### config.mk
export PLATFORM = asap7
export DESIGN_NAME = wishbone_timer_slave
export DESIGN_NICKNAME = d
export VERILOG_FILES = /design/src/rtl/wb_timer_pkg.sv /design/src/rtl/wbt_counter.sv /design/src/rtl/wishbone_timer_slave.sv
export SDC_FILE = /design/constraint.sdc
export NUM_CORES = 1
export LEC_CHECK = 0
export BUFFER_PORTS_ARGS = -buffer_cell BUFx2_ASAP7_75t_R
export CORE_UTILIZATION = 45
export CORNER = BC
export DETAILED_ROUTE_END_ITERATION = 7
export PLACE_DENSITY_LB_ADDON = 0.15
export RECOVER_POWER = 100
export SYNTH_ARGS = -nofsm -noshare
export SYNTH_HDL_FRONTEND = slang
export SYNTH_SLANG_ARGS = --single-unit
### constraint.sdc
# times in ps, capacitances in fF
create_clock -name clk -period 245 [get_ports clk]
set_input_delay 73.5 -clock clk [delete_from_list [all_inputs] [get_ports clk]]
set_output_delay 73.5 -clock clk [all_outputs]
set_load 2 [all_outputs]
### src/rtl/wb_timer_pkg.sv
// Shared definitions for the Wishbone timer slave: register map, CTRL bit layout, bus FSM encoding.
// No logic here; latency and backpressure belong to the modules that import it.
package wb_timer_pkg;

    localparam logic [3:0] OFF_CTRL     = 4'd0;
    localparam logic [3:0] OFF_PRESCALE = 4'd1;
    localparam logic [3:0] OFF_RELOAD   = 4'd2;
    localparam logic [3:0] OFF_COUNT    = 4'd3;
    localparam logic [3:0] OFF_STATUS   = 4'd4;

    localparam int CTRL_EN     = 0;
    localparam int CTRL_AR     = 1;
    localparam int CTRL_IE     = 2;
    localparam int STATUS_FLAG = 0;

    localparam logic [1:0] ST_IDLE     = 2'd0;
    localparam logic [1:0] ST_ACK      = 2'd1;
    localparam logic [1:0] ST_WAIT_REL = 2'd2;

    typedef struct packed {
        logic ie;
        logic autoreload;
        logic en;
    } ctrl_t;

endpackage

### src/rtl/wbt_counter.sv
// Prescaler plus 8-bit down-counter; raises zero_set when COUNT lands on 0 and stop for one-shot expiry.
// Latency: tick and count update take effect on the edge where the prescaler matches PRESCALE.
// Backpressure: none; load/pre_clr are single-cycle commands from the bus side.
module wbt_counter (
    input  logic       clk,
    input  logic       reset,
    input  logic       en,
    input  logic       autoreload,
    input  logic [7:0] prescale,
    input  logic [7:0] reload,
    input  logic       load,
    input  logic [7:0] load_val,
    input  logic       pre_clr,
    output logic [7:0] count,
    output logic       zero_set,
    output logic       stop
);

    logic [7:0] pre_cnt;
    logic       tick;
    logic [7:0] count_nxt;

    assign tick = en && (pre_cnt == prescale);

    // The reload tick counts as one step of the period, so RELOAD=N gives
    // exactly N ticks between flags and RELOAD=0 flags on every tick.
    always_comb begin
        count_nxt = count;
        zero_set  = 1'b0;
        stop      = 1'b0;
        if (tick) begin
            if (count != 8'd0) begin
                count_nxt = count - 8'd1;
                if (count == 8'd1) begin
                    zero_set = 1'b1;
                    stop     = !autoreload;
                end
            end else if (autoreload) begin
                count_nxt = (reload == 8'd0) ? 8'd0 : reload - 8'd1;
                zero_set  = (reload <= 8'd1);
            end
        end
    end

    always_ff @(posedge clk) begin
        if (reset) begin
            pre_cnt <= 8'd0;
            count   <= 8'd0;
        end else begin
            if (pre_clr) begin
                pre_cnt <= 8'd0;
            end else if (en) begin
                pre_cnt <= tick ? 8'd0 : pre_cnt + 8'd1;
            end

            if (load) begin
                count <= load_val;
            end else begin
                count <= count_nxt;
            end
        end
    end

endmodule

### src/rtl/wishbone_timer_slave.sv
// Wishbone slave exposing a prescaled down-counter timer with a maskable interrupt.
// Latency: ack one cycle after select; writes and read data are registered on the select edge.
// Backpressure: one access per strobe; a held strobe parks in WAIT_REL until released.
module wishbone_timer_slave
    import wb_timer_pkg::*;
#(
    parameter logic [7:0] BASE         = 8'hF0,
    parameter logic       AUTOLOAD_DEF = 1'b1
) (
    input  logic        clk,
    input  logic        reset,
    input  logic [11:0] dir,
    input  logic        we,
    input  logic        stb,
    input  logic        cyc,
    input  logic [7:0]  dat_i,
    output logic [7:0]  dat_o,
    output logic        ack,
    output logic        irq
);

    logic [1:0] state;
    logic [1:0] state_nxt;
    logic       rearm_wait;
    ctrl_t      ctrl;
    logic [7:0] prescale;
    logic [7:0] reload;
    logic [7:0] count;
    logic       flag;

    logic       sel;
    logic       access;
    logic       wr;
    logic       rd;
    logic [3:0] off;
    logic       wr_ctrl;
    logic       wr_prescale;
    logic       wr_reload;
    logic       wr_status;
    logic       en_rise;
    logic       cnt_load;
    logic       pre_clr;
    logic [7:0] load_val;
    logic [7:0] rd_data;
    logic       zero_set;
    logic       stop;

    assign sel = cyc && stb && (dir[11:4] == BASE);
    // rearm_wait keeps a strobe that was already high across reset from counting as a new access.
    assign access = (state == ST_IDLE) && sel && !rearm_wait;
    assign off    = dir[3:0];
    assign wr     = access && we;
    assign rd     = access && !we;

    assign wr_ctrl     = wr && (off == OFF_CTRL);
    assign wr_prescale = wr && (off == OFF_PRESCALE);
    assign wr_reload   = wr && (off == OFF_RELOAD);
    assign wr_status   = wr && (off == OFF_STATUS);

    assign en_rise  = wr_ctrl && dat_i[CTRL_EN] && !ctrl.en;
    assign cnt_load = (wr_reload && !ctrl.en) || (en_rise && (count == 8'd0));
    assign load_val = wr_reload ? dat_i : reload;
    assign pre_clr  = (wr_reload && !ctrl.en) || en_rise;

    assign ack = (state == ST_ACK);

    always_comb begin
        state_nxt = state;
        case (state)
            ST_IDLE:     if (access) state_nxt = ST_ACK;
            ST_ACK:      state_nxt = ST_WAIT_REL;
            ST_WAIT_REL: if (!stb || !cyc) state_nxt = ST_IDLE;
            default:     state_nxt = ST_IDLE;
        endcase
    end

    always_comb begin
        rd_data = 8'h00;
        case (off)
            OFF_CTRL:     rd_data = {5'b0, ctrl};
            OFF_PRESCALE: rd_data = prescale;
            OFF_RELOAD:   rd_data = reload;
            OFF_COUNT:    rd_data = count;
            OFF_STATUS:   rd_data = {7'b0, flag};
            default:      rd_data = 8'h00;
        endcase
    end

    always_ff @(posedge clk) begin
        if (reset) begin
            state      <= ST_IDLE;
            rearm_wait <= 1'b1;
            dat_o      <= 8'h00;
        end else begin
            state <= state_nxt;
            if (!stb || !cyc) begin
                rearm_wait <= 1'b0;
            end
            if (rd) begin
                dat_o <= rd_data;
            end
        end
    end

    always_ff @(posedge clk) begin
        if (reset) begin
            ctrl     <= '{ie: 1'b0, autoreload: AUTOLOAD_DEF, en: 1'b0};
            prescale <= 8'd0;
            reload   <= 8'd0;
            flag     <= 1'b0;
            irq      <= 1'b0;
        end else begin
            if (wr_ctrl) begin
                ctrl <= '{ie: dat_i[CTRL_IE], autoreload: dat_i[CTRL_AR], en: dat_i[CTRL_EN]};
            end else if (stop) begin
                ctrl.en <= 1'b0;
            end
            if (wr_prescale) begin
                prescale <= dat_i;
            end
            if (wr_reload) begin
                reload <= dat_i;
            end
            // An expiry in the same cycle as a write-1-to-clear keeps the flag set.
            if (zero_set) begin
                flag <= 1'b1;
            end else if (wr_status && dat_i[STATUS_FLAG]) begin
                flag <= 1'b0;
            end
            irq <= flag && ctrl.ie;
        end
    end

    wbt_counter u_counter (
        .clk        (clk),
        .reset      (reset),
        .en         (ctrl.en),
        .autoreload (ctrl.autoreload),
        .prescale   (prescale),
        .reload     (reload),
        .load       (cnt_load),
        .load_val   (load_val),
        .pre_clr    (pre_clr),
        .count      (count),
        .zero_set   (zero_set),
        .stop       (stop)
    );

endmodule
==> impl_metrics.ini <==
[yosys]
synth_seq_cells = 48
synthTopCellsByArea = DFFHQNx1 34%, NAND2x1 5.7%, AND3x1 5.5%
synth_top_area_cell = DFFHQNx1
synth.net_count = 362
synth-seq-area-share_pct = 33.66
syn_inst = 337
yosys_warnings = 1
synth_top_area_share_pct = 33.66
syn_area_per_cell_um2 = 0.1234
syn-cell-area_um2 = 41.58
synth.distinct_cells = 35

[sta]
hold_viol = 0
fin_crit_ps = 232.4
finalSetupViolations = 0
grt_setup_unrepaired = false
fin_skew_ps = 3.861
timing.final.crit_share_pct = 94.87
worst_slew_pin_slew_ps = 71.12
slew_viol_final = 0
hold_ws_ps = 38.65
timing.fmax_mhz = 4302
max-slew-margin-rel_pct = 77.78

[layout]
regArea_um2 = 14.00
fin_nets = 416
multiInputGateArea_um2 = 24.57
layout_common_cells = 48 x DFFHQNx1, 46 x BUFx2, 32 x INVx1, 27 x NAND2x1, 25 x AND3x1
layout_commonest_cell = DFFHQNx1
fillCellCount = 527
drive_gt1_share_pct = 40.05
area_growth_syn_to_layout_pct = 15.64
num_antenna_cells = 0
fin_util_pct = 53.24

[power_and_ir_drop]
peakVddDrop_mv = 2.556
p_clk_share_pct = 30.9
switching_share_pct = 25.56
power_density_mw_per_mm2 = 10130
internal_power_w = 0.0003624
p_leak_nw = 33.08
p_seq_share_pct = 60.4
p_comb_share_pct = 8.7
p_sw_w = 0.0001245

[routing]
via_count = 3156
wire_per_inst_um = 1.926
first_pass_iters = 4
via_per_inst = 6.831
ant_nets = 0
drt_iter0_drc = 93
drc = 0
wirelength_um = 890

[global_route]
grt_pass1_vias = 2938
grt_pass1_wl_mm = 1.421
grt.total_usage_pct = 8.145
grt_overflow = 0
grt_max_degree = 21

[die]
die_w_um = 11.61
rows = 35
dieArea_um2 = 134.8
start_util_pct = 46.04
core_area_um2 = 90.32
chipHeight_um = 11.61
num_io_pins = 35

[clock_network]
cts_resized = 0
cts_tree = built
worstSkewPairLatency_ps = 43
cts.sinks = 48
holdBufCountCts = 0
clockRootBuffer = BUFx2
numCtsBuffers = 5
postCtsSetupBuffers = 0
htree_levels = 2
clockBufferDepth = 2
cts.clk_slew.worst_paths_ps = 33

[worst_setup_path]
worst_setup_path_start_kind = register
crit_fanout = 11
reg2regPathDepth = 7
crit_required_ps = 279
path_class = reg2reg
arrival_ps = 266
end_kind = register

[hold_path]
whs_path_depth = 1
min_path_type = reg2reg

[place]
port_buffers = 34
hpwl_um = 700.7
place_congestion = 0.6034

[job]
cap_violations = 0

[run_status]
status = complete, no violations
-- cell type report --
| cell class | count | area share, % |
|---|---|---|
| Clock buffer | 7 | 1.243 |
| Clock inverter | 1 | 0.1516 |
| Inverter | 33 | 3.062 |
| Multi-Input combinational cell | 236 | 51.09 |
| Sequential cell | 48 | 29.11 |
| Tap cell | 70 | 4.245 |
| Timing Repair Buffer | 67 | 11.10 |
-- state kept, by name, summed over array words and instances, names as in the netlist --
register           cells
ctrl                   3
dat_o                  8
flag                   1
irq                    1
prescale               8
rearm_wait             1
reload                 8
state                  2
u_counter.count        8
u_counter.pre_cnt      8
-- path summary, 6_finish.rpt --
kind / slack [ps] / to / from
max: 13 / u_counter.count[1] / u_counter.pre_cnt[5]
min: 39 / rearm_wait / rearm_wait
max reg2reg: 13 / u_counter.count[1] / u_counter.pre_cnt[5]
min reg2reg: 39 / rearm_wait / rearm_wait
-- logic make-up (layout without fill, tap and decap cells) --
group / count (synthesis) / after routing / synth area share (%)
AOI/OAI and AO/OA: 93 / 93 / 25.74
and+or+nand+nor: 131 / 131 / 28.65
buffers and inverters: 53 / 108 / 7.293
xor gates and xnor gates: 12 / 12 / 4.663
DFF: 48 / 48 / 33.66
-- cells in the mapped netlist --
| library cell | n |
|---|---|
| OR4x1 | 4 |
| AOI211x1 | 2 |
| OR2x4 | 1 |
| OAI21x1 | 7 |
| NAND2x1 | 27 |
| AO221x1 | 5 |
| DFFHQNx1 | 48 |
| XNOR2x2 | 5 |
| AOI221x1 | 2 |
| AND4x1 | 9 |
| OA22x2 | 1 |
| OA21x2 | 20 |
| AND3x1 | 26 |
| OR3x2 | 1 |
| AND5x1 | 4 |
| AO222x2 | 1 |
| NOR2x1 | 23 |
| OR5x1 | 1 |
| OR2x2 | 5 |
| XOR2x1 | 1 |
| AO32x1 | 7 |
| INVx1 | 32 |
| OA211x2 | 14 |
| AOI21x1 | 5 |
| NAND3x1 | 1 |
| BUFx2 | 16 |
| BUFx6f | 1 |
| INVx2 | 1 |
| OA222x2 | 2 |
| AND2x2 | 24 |
| OAI22x1 | 5 |
| BUFx3 | 3 |
| AO21x1 | 22 |
| XOR2x2 | 6 |
| OR3x1 | 5 |
-- power groups by stage --
stage / Combinational, W / Sequential [W] / Clock [W]
after CTS: 0.0000433 / 0.000294 / 0.000152
after global placement: 0.0000430 / 0.000306 / 0
final: 0.0000425 / 0.000294 / 0.000150
after global routing: 0.0000442 / 0.000294 / 0.000160
after floorplan: 0.0000255 / 0.000306 / 0
after detailed placement: 0.0000432 / 0.000306 / 0
-- stage by stage --
step	setup slack (ps)	cells	instance area [um^2]	total power [W]	setup TNS [ps]
5_1_grt	7.475	462	48.08	0.0004989	0
2_1_floorplan	0.4598	337	41.82	0.0003313	0
3_5_place_dp	-2.752	454	47.91	0.0003490	-32.52
3_3_place_gp	-1.978	454	47.91	0.0003489	-9.425
4_1_cts	14.58	462	48.58	0.0004892	0
6_report	12.58	462	48.08	0.0004869	0
-- worst max-delay path, cell delays in order, from the launching register on --
cell	delay, ps
DFFHQNx1	51
XOR2x1	23
AO221x1	23
OR5x1	38
OR3x2	41
BUFx6f	21
NAND2x1	7
AO32x1	18
-- per-layer routing --
metal  up-vias  GRT usage, %  wire [um]
M3         161         15.72        411
M1        1289             -          -
M5           0         1.530         14
M7           -             0          0
M2        1685         20.21        388
M4          21         2.128         76
M6           0             0          0
(Power assumes the default switching activity.)
